==> src/rtl/msg_streamer.sv <==
// Paced ASCII message streamer: plays one of four constant ROM strings
// over a valid/ready interface, with an optional inter-character gap and a loop mode.
module msg_streamer #(
  parameter int DIV_W = 8,
  parameter int LEN_W = 5
) (
  input  logic             clk,
  input  logic             rst,
  input  logic             en,
  input  logic             start,
  input  logic             stop,
  input  logic [1:0]       msg_sel,
  input  logic             loop,
  input  logic [DIV_W-1:0] div,
  input  logic             ready,
  output logic [7:0]       data,
  output logic             valid,
  output logic             busy,
  output logic             done
);

  typedef enum logic [1:0] {IDLE, SEND, GAP} state_e;

  localparam logic [8*21-1:0] MSG0 = "Tajumulco Tacana Acat";
  localparam logic [8*13-1:0] MSG1 = "Soy de Zacapa";
  localparam logic [8*4-1:0]  MSG2 = "HOLA";
  localparam logic [8*10-1:0] MSG3 = "0123456789";

  // Characters are packed first-character-in-MSB, as the string literals lay them out.
  function automatic logic [7:0] rom_char(input logic [1:0] sel, input logic [LEN_W-1:0] idx);
    logic [7:0] c;
    int         i;
    c = 8'h00;
    i = int'(idx);
    case (sel)
      2'd0:    if (i < 21) c = MSG0[8*(20-i) +: 8];
      2'd1:    if (i < 13) c = MSG1[8*(12-i) +: 8];
      2'd2:    if (i < 4)  c = MSG2[8*(3-i)  +: 8];
      default: if (i < 10) c = MSG3[8*(9-i)  +: 8];
    endcase
    return c;
  endfunction

  function automatic logic [LEN_W-1:0] last_idx(input logic [1:0] sel);
    logic [LEN_W-1:0] l;
    case (sel)
      2'd0:    l = LEN_W'(20);
      2'd1:    l = LEN_W'(12);
      2'd2:    l = LEN_W'(3);
      default: l = LEN_W'(9);
    endcase
    return l;
  endfunction

  state_e           state_q, state_d;
  logic [LEN_W-1:0] idx_q, idx_d, idx_nxt;
  logic [DIV_W-1:0] cnt_q, cnt_d;
  logic [DIV_W-1:0] div_q, div_d;
  logic [1:0]       sel_q, sel_d;
  logic             loop_q, loop_d;
  logic [7:0]       data_q, data_d;
  logic             done_q, done_d;
  logic             is_last, hs;

  assign valid   = en && (state_q == SEND);
  assign hs      = valid && ready;
  assign busy    = (state_q != IDLE);
  assign data    = data_q;
  assign done    = done_q;
  assign is_last = (idx_q == last_idx(sel_q));
  assign idx_nxt = is_last ? '0 : idx_q + LEN_W'(1);

  always_comb begin
    // NOTE: every _d gets a default (hold) first so no path leaves it unassigned and infers a latch.
    state_d = state_q;
    idx_d   = idx_q;
    cnt_d   = cnt_q;
    div_d   = div_q;
    sel_d   = sel_q;
    loop_d  = loop_q;
    data_d  = data_q;
    done_d  = 1'b0;
    if (en) begin
      case (state_q)
        IDLE: begin
          if (start && !stop) begin
            state_d = SEND;
            sel_d   = msg_sel;
            loop_d  = loop;
            div_d   = div;
            idx_d   = '0;
            cnt_d   = '0;
            data_d  = rom_char(msg_sel, '0);
          end
        end
        SEND: begin
          // A stop coinciding with a handshake still delivers that character, then ends quietly.
          if (stop) begin
            state_d = IDLE;
          end else if (hs) begin
            if (is_last && !loop_q) begin
              state_d = IDLE;
              idx_d   = '0;
              done_d  = 1'b1;
            end else begin
              idx_d = idx_nxt;
              if (div_q == '0) begin
                data_d = rom_char(sel_q, idx_nxt);
              end else begin
                state_d = GAP;
                cnt_d   = div_q;
              end
            end
          end
        end
        GAP: begin
          if (stop) begin
            state_d = IDLE;
          end else if (cnt_q <= DIV_W'(1)) begin
            state_d = SEND;
            cnt_d   = '0;
            data_d  = rom_char(sel_q, idx_q);
          end else begin
            cnt_d = cnt_q - DIV_W'(1);
          end
        end
        default: state_d = IDLE;
      endcase
    end
  end

  always_ff @(posedge clk) begin
    // NOTE: non-blocking assignments so every flop samples the pre-edge values of the others.
    if (rst) begin
      state_q <= IDLE;
      idx_q   <= '0;
      cnt_q   <= '0;
      div_q   <= '0;
      sel_q   <= '0;
      loop_q  <= 1'b0;
      data_q  <= 8'h00;
      done_q  <= 1'b0;
    end else begin
      state_q <= state_d;
      idx_q   <= idx_d;
      cnt_q   <= cnt_d;
      div_q   <= div_d;
      sel_q   <= sel_d;
      loop_q  <= loop_d;
      data_q  <= data_d;
      done_q  <= done_d;
    end
  end

endmodule

==> config.mk <==
export PLATFORM = ihp-sg13g2
export DESIGN_NAME = msg_streamer
export DESIGN_NICKNAME = d
export VERILOG_FILES = /design/src/rtl/msg_streamer.sv
export SDC_FILE = /design/constraint.sdc
export NUM_CORES = 1
export LEC_CHECK = 0
export BUFFER_PORTS_ARGS = -buffer_cell sg13g2_buf_2
export CORE_MARGIN = 22
export CORE_UTILIZATION = 62
export DETAILED_ROUTE_END_ITERATION = 7
export PLACE_DENSITY = 0.83
export SLEW_MARGIN = 20
export SYNTH_ARGS = -nofsm -noshare
export SYNTH_HDL_FRONTEND = slang
export SYNTH_SLANG_ARGS = --single-unit
==> constraint.sdc <==
create_clock -name clk -period 1.6 [get_ports clk]
set_clock_uncertainty 0.1 [all_clocks]
set_input_delay 0.24 -clock clk [delete_from_list [all_inputs] [get_ports clk]]
set_output_delay 0.24 -clock clk [all_outputs]
set_load 0.01 [all_outputs]
; Yosys cells after proc, flatten, opt, wreduce, memory -nomap -nowiden
; Cells that the tools add are included.
[word_totals]
ff_bits = 35
input_bits = 17
out_inout_bits = 11
[op_classes]
add_sub_neg = 10
magnitude_cmp = 9
eq_ne = 18
n_shift = 8
n_mux = 43
bitwise = 3
n_reduce_logical = 19
[op_table]
columns = operator, count
row1 = "indexed part select 168 x 9 -> 8 bit, first input constant", 2
row2 = "indexed part select 104 x 9 -> 8 bit, first input constant", 2
row3 = 2-to-1 mux 8 bit, 22
row4 = "indexed part select 80 x 9 -> 8 bit, first input constant", 2
row5 = one-hot mux 8 bit (3 select lines), 4
row6 = "indexed part select 32 x 9 -> 8 bit, first input constant", 2
row7 = 2-to-1 mux 5 bit, 5
row8 = "subtractor 4 x 5 -> 6 bit, first input constant", 4
row9 = one-hot mux 7 bit (3 select lines), 1
row10 = "< comparator 5 x 4 -> 1 bit, second input constant", 4
row11 = one-hot mux 5 bit (3 select lines), 1
row12 = 2-to-1 mux 2 bit, 7
row13 = "inequality test 2 bit, second input constant", 7
row14 = "subtractor 2 x 5 -> 6 bit, first input constant", 2
row15 = "subtractor 5 x 5 -> 6 bit, first input constant", 2
row16 = "< comparator 5 x 3 -> 1 bit, second input constant", 2
row17 = "< comparator 5 bit, second input constant", 2
row18 = one-hot mux 5 bit (2 select lines), 1
row19 = AND reduction 5 bit, 2
row20 = AND reduction 9 bit, 1
row21 = "<= comparator 8 x 1 -> 1 bit, second input constant", 1
row22 = zero test 8 bit, 1
row23 = AND reduction 8 bit, 1
row24 = "subtractor 8 x 1 -> 8 bit, second input constant", 1
row25 = other kinds (17), 31

; Depth between registers and ports, before layout
; Gate-level depths: netlist of the first run.
[logic_depth]
ltp_word = 13
depth_mapped = 10
depth_no_buf = 7

; Worst setup path before layout of the first run
; OpenSTA, ideal clock, no wires.
[synth_timing]
path_kind = register -> register
start = register sel_q[1]
end = register data_q[1], in the netlist data[1]
t_arrival_ps = 1078
required_time_ps = 1361
setup_slack_ps = 283
stages_incl_launch_ff = 10
period_less_slack_ps = 1317
path_cell_list = dfrbpq_1 nor2b_1 nand3b_1 a221oi_1 buf_4 buf_8 a221oi_1 nor2b_1 nor4_2 a221oi_1
[synth_via]
elab_chain_len = 13
word_cells_on_any_way = 34
[synth_rtl]
columns = element, line_no
row1 = "start, declared", 59  ; logic [1:0] sel_q, sel_d;
row2 = "start signal, assigned", 148  ; sel_q <= sel_d;
row3 = equality test 2 bit (tied with other cells), "35, 46"
row4 = one-hot mux 5 bit (3 select lines), 46  ; case (sel)
row5 = equality test 5 bit, 70  ; assign is_last = (idx_q == last_idx(sel_q));
row6 = 2-to-1 mux 5 bit, 71  ; assign idx_nxt = is_last ? '0 : idx_q + LEN_W'(1);
row7 = subtractor 5 x 5 -> 6 bit (tied with other cells), 36  ; 2'd0: if (i < 21) c = MSG0[8*(20-i) +: 8];
row8 = indexed part select 168 x 9 -> 8 bit (tied with other cells), 36
row9 = 2-to-1 mux 8 bit (on tied branches), -
row10 = one-hot mux 8 bit (3 select lines), 35  ; case (sel)
row11 = 2-to-1 mux 8 bit, 107  ; if (div_q == '0) begin
row12 = 2-to-1 mux 8 bit, 101  ; if (is_last && !loop_q) begin
row13 = 2-to-1 mux 8 bit, 100  ; end else if (hs) begin
row14 = 2-to-1 mux 8 bit, 98  ; if (stop) begin
row15 = one-hot mux 8 bit (3 select lines), 84  ; case (state_q)
row16 = "end signal, assigned", 150  ; data_q <= data_d;
row17 = "end, declared", 61  ; logic [7:0] data_q, data_d;
; Several ways; a longest one is shown, not always the timed one. The select of a mux whose other input is x is not followed.
; A chain may end at the register's enable or synchronous reset.

; Final worst setup path of the first run
[layout_timing]
start = register idx_q[2]
end = register data_q[3], in the netlist data[3]
[layout_via]
elab_chain_len = 11
word_cells_on_any_way = 47
[layout_rtl]
columns = element, line_no
row1 = "start, declared", 56  ; logic [LEN_W-1:0] idx_q, idx_d, idx_nxt;
row2 = "start signal, assigned", 145  ; idx_q <= idx_d;
row3 = adder 5 x 1 -> 5 bit / equality test 5 bit (equally long branches), "71, 70"
row4 = 2-to-1 mux 5 bit, 71
row5 = subtractor 5 x 5 -> 6 bit (tied with other cells), 36
row6 = indexed part select 168 x 9 -> 8 bit (tied with other cells), 36
row7 = 2-to-1 mux 8 bit (on tied branches), -
row8 = one-hot mux 8 bit (3 select lines), 35
row9 = 2-to-1 mux 8 bit, 107
row10 = 2-to-1 mux 8 bit, 101
row11 = 2-to-1 mux 8 bit, 100
row12 = 2-to-1 mux 8 bit, 98
row13 = one-hot mux 8 bit (3 select lines), 84
; Several ways; a longest one is shown, not always the timed one. The select of a mux whose other input is x is not followed.

==> flow_summary.yaml, run 1 <==
outcome:
  status: "completed"
drt:
  metal2_length_um: 6655
  drtIter0Drc: 341
  ant_nets: 0
  totalWireLength_um: 14280
  vias: 3899
  drc: 0
  dr.pass1.iters: 5
  dr_wl_metal3_um: 5862
  viasPerCell: 6.734
  wl_per_cell_um: 24.67
  metal4_length_um: 1728
clock_network:
  cts_tree: "done"
  htreeDepth: 3
  cts.sinks: 34
  path_clk_slew_ns: 0.04
  cts_root_buffer: "buf_4"
  numCtsBuffers: 9
  clk_latency_ns: 0.22
  cts_max_path_buffers: 2
finish:
  stdcell_area_mm2: 0.006804
  multi_input_area_mm2: 0.003687
  fillCellCount: 489
  drive_above_1_share_pct: 15.54
  nets: 592
  regArea_mm2: 0.001675
  num_antenna_cells: 0
  syn2layout_area_growth_pct: 14.09
power:
  p_sw_share_pct: 19.69
  p_leak_nw: 179.4
  p_int_mw: 1.484
  power_mw: 1.848
  p_seq_share_pct: 64.7
  p_sw_mw: 0.3639
  combPwrFrac_pct: 12.2
  power_density_mw_per_mm2: 271.6
  ir_drop_v: 0.003497
  pwr-share-clk_pct: 23.1
synth:
  synth-seq-cells: 34
  post-synth-top-count-cell: "nand2_1"
  synth_area_leaders: "dfrbpq_1 (28%), o21ai_1 (7.2%), a21oi_1 (6.5%), nand2_1 (6.5%), nor2_1 (5.4%)"
  synth_flop_cell: "dfrbpq_1"
  synth-simple-area-share_pct: 34.20
  syn_area_per_cell_um2: 12.56
  synth-xor-area-share_pct: 1.460
  synth_compound_area_share_pct: 24.18
  synth_cell_type_count: 37
  synth_comb_area_leader: "simple AND/OR/NAND/NOR gates"
  yosysSeqAreaShare_pct: 27.93
  netlist_top_cells_count: "nand2_1 (53), o21ai_1 (47), nor2_1 (44), a21oi_1 (43), dfrbpq_1 (34)"
  synthMuxAreaShare_pct: 1.217
  syn_inst: 475
  yosys_warnings: 1
  synthesis.area_mm2: 0.005964
  synth_top_cell_area_share_pct: 27.93
  yosysTopAreaCell: "dfrbpq_1"
placed_design:
  io_buffers: 26
  post_dp_cell_area_mm2: 0.006532
  place.gp.congestion: 0.5293
  dp_worst_setup_slack_ns: 0.02451
  dp_hpwl_um: 11510
global_routing:
  overflow: 0
  grt_pass1_wl_um: 22240
  grt_pass1_vias: 3685
  grt_use_total_pct: 9.697
  antenna_found_initial: 0
  grt_max_degree: 9
timing:
  whs_ns: 0.08825
  post-route-period-util_pct: 97.29
  fmax_mhz: 642.4
  finalSetupViolCount: 0
  finalHoldViolations: 0
  tightestPinTransition_ns: 0.3284
  worst_slack_ns: 0.04340
  tns_ns: 0
  timing.max_slew.rel_slack_pct: 86.90
  rsz0062_at_grt: "yes"
  period_needed_ns: 1.557
  drv_fanout: 0
  drv_slew: 0
floorplan:
  die_area_mm2: 0.02019
  fp.dieH_um: 142.1
  coreArea_mm2: 0.009253
  start_util_pct: 64.45
  rows: 25
  tapCellCount: 0
  io-pin-count: 28
  die_w_um: 142.1
critical_path:
  worst_ep_required_time_ns: 1.60
  worstPathMaxFanout: 8
  cpLargestDelayFamily: "buffers and inverters"
  slowest_stage: "dfrbpq_2"
  crit_chain: "buf_1, buf_1, nor3_1, a221oi_1, a21oi_1, nor4_1, nor3_1"
  crit_type: "reg2reg"
  start_kind: "flip-flop"
  cp-end-kind: "flip-flop"
  max_stage_delay_ns: 0.23
  rrSetupSlack_ns: 0.04
  path_buf_inv: 2
  crit_arrival_ns: 1.56
job:
  maxCapViolations: 0
worst_hold_path:
  hp-class: "in2reg"
[per-stage QoR]
| step | cells | utilization [%] |
|---|---|---|
| floorplan | 508 | - |
| global placement | 559 | 70.59 |
| detailed placement | 559 | 70.59 |
| CTS | 574 | 72.47 |
| global route | 579 | 73.53 |
| finish | 579 | 73.53 |
[worst register-to-register path: stages (launching register included)]
cell and delay (ns):
dfrbpq_2 0.23, buf_1 0.20, buf_1 0.19, nor3_1 0.10, a221oi_1 0.22, a21oi_1 0.12, nor4_1 0.20, nor3_1 0.07
[layout by cell type (no fill, tap or decap), drive strengths merged]
| cell type | instances |
|---|---|
| nor3 | 19 |
| a21o | 7 |
| or2 | 7 |
| xnor2 | 2 |
| a21oi | 45 |
| mux2 | 4 |
| tiehi | 34 |
| nand3b | 2 |
| nor4 | 17 |
| inv | 21 |
| xor2 | 4 |
| and3 | 4 |
| dfrbpq | 34 |
| nor2b | 20 |
| tielo | 1 |
| nand3 | 14 |
| a22oi | 20 |
| and2 | 10 |
| buf | 113 |
| nand2 | 57 |
| a221oi | 20 |
| nand4 | 8 |
| or3 | 2 |
| nand2b | 16 |
| o21ai | 47 |
| nor2 | 50 |
| or4 | 1 |
[what timing repair did]
action	in CTS	in global routing
endpoints found under the setup margin	1	9
gates resized for setup	1	16
hold buffers	0	0
setup buffers	0	5
pin swaps	0	4
[sequential cells by signal, indices dropped and copies added (netlist names)]
signal and count:
data 7, state_q 2, idx_q 5, loop_q 1, cnt_q 8, sel_q 2
div_q 8, done 1
[kinds of logic after synthesis]
kind of cell / after synthesis
other: 2
xor gates and xnor gates: 6
buffers and inverters: 63
muxes: 4
AOI/OAI and AO/OA: 139
and+or+nand+nor: 227
DFF: 34
[path summary, 6_finish.rpt]
kind / cells after the start / from / to
setup reg to reg: 7 / idx_q[2]$_SDFFE_PP0P_ / data[3]$_SDFFE_PP0P_
hold / removal: 3 / div[1] / div_q[1]$_SDFFE_PP0P_
setup / recovery: 7 / idx_q[2]$_SDFFE_PP0P_ / data[3]$_SDFFE_PP0P_
hold reg to reg: 2 / data[3]$_SDFFE_PP0P_ / data[3]$_SDFFE_PP0P_
[layer usage]
layer,up-vias,part of all wire (%),track usage (%)
Metal2,1748,47,24.44
Metal1,1872,-,-
Metal5,-,0.27,0
Metal3,275,41,14.29
Metal4,4,12,1.554
[cell type report]
class	instances	area share [%]
tie	35	3.733
clock buffer	9	1.920
sequential	34	24.61
clock inverter	6	0.4800
timing repair buffer	104	13.76
inverter	15	1.307
multi-input combinational	376	54.19
[power by group through the flow]
stage | Sequential, mW | Combinational [mW] | Clock [mW]
after floorplan | 1.20 | 0.153 | 0
after global placement | 1.21 | 0.213 | 0
after detailed placement | 1.21 | 0.217 | 0
after CTS | 1.19 | 0.218 | 0.433
after global routing | 1.20 | 0.246 | 0.466
final | 1.19 | 0.226 | 0.427
Note: power is estimated with default switching activity, not from simulation.
==> inputs of run 2 (changes only) <==
CORE_UTILIZATION = 56   (was 62)
GPL_ROUTABILITY_DRIVEN = 0   (was not set)
GPL_TIMING_DRIVEN = 0   (was not set)
PLACE_DENSITY = 0.76   (was 0.83)
==> flow_summary.yaml, run 2 (synthesis gave the netlist of run 1 again) <==
timing:
  drv_slew: 0
  period_needed_ns: 1.640
  finalSetupViolCount: 2
  rsz0062_at_grt: "yes"
  drv_fanout: 0
  whs_ns: 0.08378
  tightestPinTransition_ns: 0.3142
  fmax_mhz: 609.8
  timing.max_slew.rel_slack_pct: 87.47
  post-route-period-util_pct: 102.5
  finalHoldViolations: 0
  worst_slack_ns: -0.03993
global_routing:
  grt_pass1_vias: 3985
  overflow: 0
  grt_pass1_wl_um: 25240
  grt_max_degree: 9
  grt_use_total_pct: 10.24
  antenna_found_initial: 0
drt:
  wl_per_cell_um: 28.68
  ant_nets: 0
  totalWireLength_um: 17320
  dr.pass1.iters: 5
  viasPerCell: 7.076
  drtIter0Drc: 654
  drc: 0
  vias: 4274
outcome:
  violations: "setup timing"
  status: "finished, violations left"
finish:
  num_antenna_cells: 0
  drive_above_1_share_pct: 21.85
  fillCellCount: 481
  syn2layout_area_growth_pct: 27.17
  nets: 617
  final_common_cell: "nand2_1"
  stdcell_area_mm2: 0.007584
  final_cell_mix: "nand2_1 (53), buf_1 (52), o21ai_1 (47)"
clock_network:
  htreeDepth: 3
  cts.sinks: 34
  cts_max_path_buffers: 2
  path_clk_slew_ns: 0.04
  clk_latency_ns: 0.23
  cts_tree: "done"
  numCtsBuffers: 9
  cts_root_buffer: "buf_4"
critical_path:
  crit_type: "reg2reg"
  slowest_stage: "nor4_1"
  rr_worst_depth: 9
  start_kind: "flip-flop"
  rrSetupSlack_ns: -0.04
  path_buf_inv: 2
  worstPathMaxFanout: 8
  crit_arrival_ns: 1.62
  crit_start: "sel_q[1]$_SDFFE_PP0P_"
  reg2reg_from: "sel_q[1]$_SDFFE_PP0P_"
  critPathCapture: "data[2]$_SDFFE_PP0P_"
  worst_ep_required_time_ns: 1.58
  max_stage_delay_ns: 0.29
  cpLargestDelayFamily: "simple AND/OR/NAND/NOR gates"
  path_depth: 9
  crit_chain: "buf_8, buf_4, nand2b_1, nor4_1, a21o_1, a22oi_1, nor2_1, nor4_2, a221oi_1"
  r2r-end: "data[2]$_SDFFE_PP0P_"
  cp-end-kind: "flip-flop"
job:
  maxCapViolations: 0
floorplan:
  fp.dieH_um: 147.2
  tapCellCount: 0
  rows: 27
  start_util_pct: 56.89
  die_w_um: 147.2
  coreArea_mm2: 0.01048
  die_area_mm2: 0.02167
  io-pin-count: 28
placed_design:
  post_dp_cell_area_mm2: 0.006661
  io_buffers: 24
  dp_hpwl_um: 12490
power:
  p_leak_nw: 241.0
  power_density_mw_per_mm2: 248.8
  ir_drop_v: 0.003320
worst_hold_path:
  hold_start: "div[7]"
  hp-class: "in2reg"
[run 2: per-layer routing]
layer   share of wire, %  vias to the layer above  routed length (um)  track usage, %
Metal5               1.6                        -                 278               0
Metal4                15                       44                2566           1.555
Metal3                41                      439                7169           15.89
Metal2                42                     1859                7307           24.75
Metal1                 -                     1932                   -               -
[run 2: tightest hold or removal path, stage by stage]
cell	delay (ns)
buf_2	0.06
nand2_1	0.03
a21oi_1	0.05
[run 2: worst min-delay path by stage]
| stage | endpoint | slack [ns] | depth (start not counted) |
|---|---|---|---|
| after floorplan | div_q[2]$_SDFFE_PP0P_ | 0.19 | 2 |
| after global routing | div_q[1]$_SDFFE_PP0P_ | 0.07 | 3 |
| after detailed placement | data[0]$_SDFFE_PP0P_ | 0.20 | 2 |
| final | div_q[7]$_SDFFE_PP0P_ | 0.08 | 3 |
| after global placement | data[2]$_SDFFE_PP0P_ | 0.20 | 2 |
| after CTS | div_q[7]$_SDFFE_PP0P_ | 0.07 | 3 |
[run 2: what timing repair did]
action / in CTS / in global routing
setup buffers: 8 / 19
gates cloned: 0 / 0
resized for setup: 46 / 50
hold endpoints to repair: 0 / 0
hold buffers: 0 / 0
endpoints found under the setup margin: 24 / 24
pin swaps: 14 / 37
[run 2: area by class of cell]
cell class                      instances  area (um^2)  share of cell area, %
Inverter                               15        94.35                  1.244
Timing Repair Buffer                   84         1038                  13.68
Clock inverter                          6        32.66                 0.4306
Buffer                                 45        611.5                  8.062
Sequential cell                        34         1673                  22.06
Multi-Input combinational cell        376         3750                  49.45
Clock buffer                            9        130.6                  1.722
Tie cell                               35        254.0                  3.349
[run 2: report_power, final]
part / internal, mW / total [mW] / switching (mW)
clock: 0.217 / 0.435 / 0.217
combinational: 0.103 / 0.260 / 0.156
sequential: 1.18 / 1.19 / 0.0116
[run 2: metrics by stage]
stage                     util, %  instances  TNS [ns]  setup slack, ns  power, mW
after floorplan                 -        508         0           0.2833      1.358
after global placement      61.25        532  -0.01568         -0.01568      1.425
after detailed placement    63.53        565    -4.778          -0.5992      1.437
after CTS                   67.45        587         0         0.001421      1.882
after global routing        72.34        604   -0.3113         -0.09160      1.959
final                       72.34        604  -0.06111         -0.03993      1.887
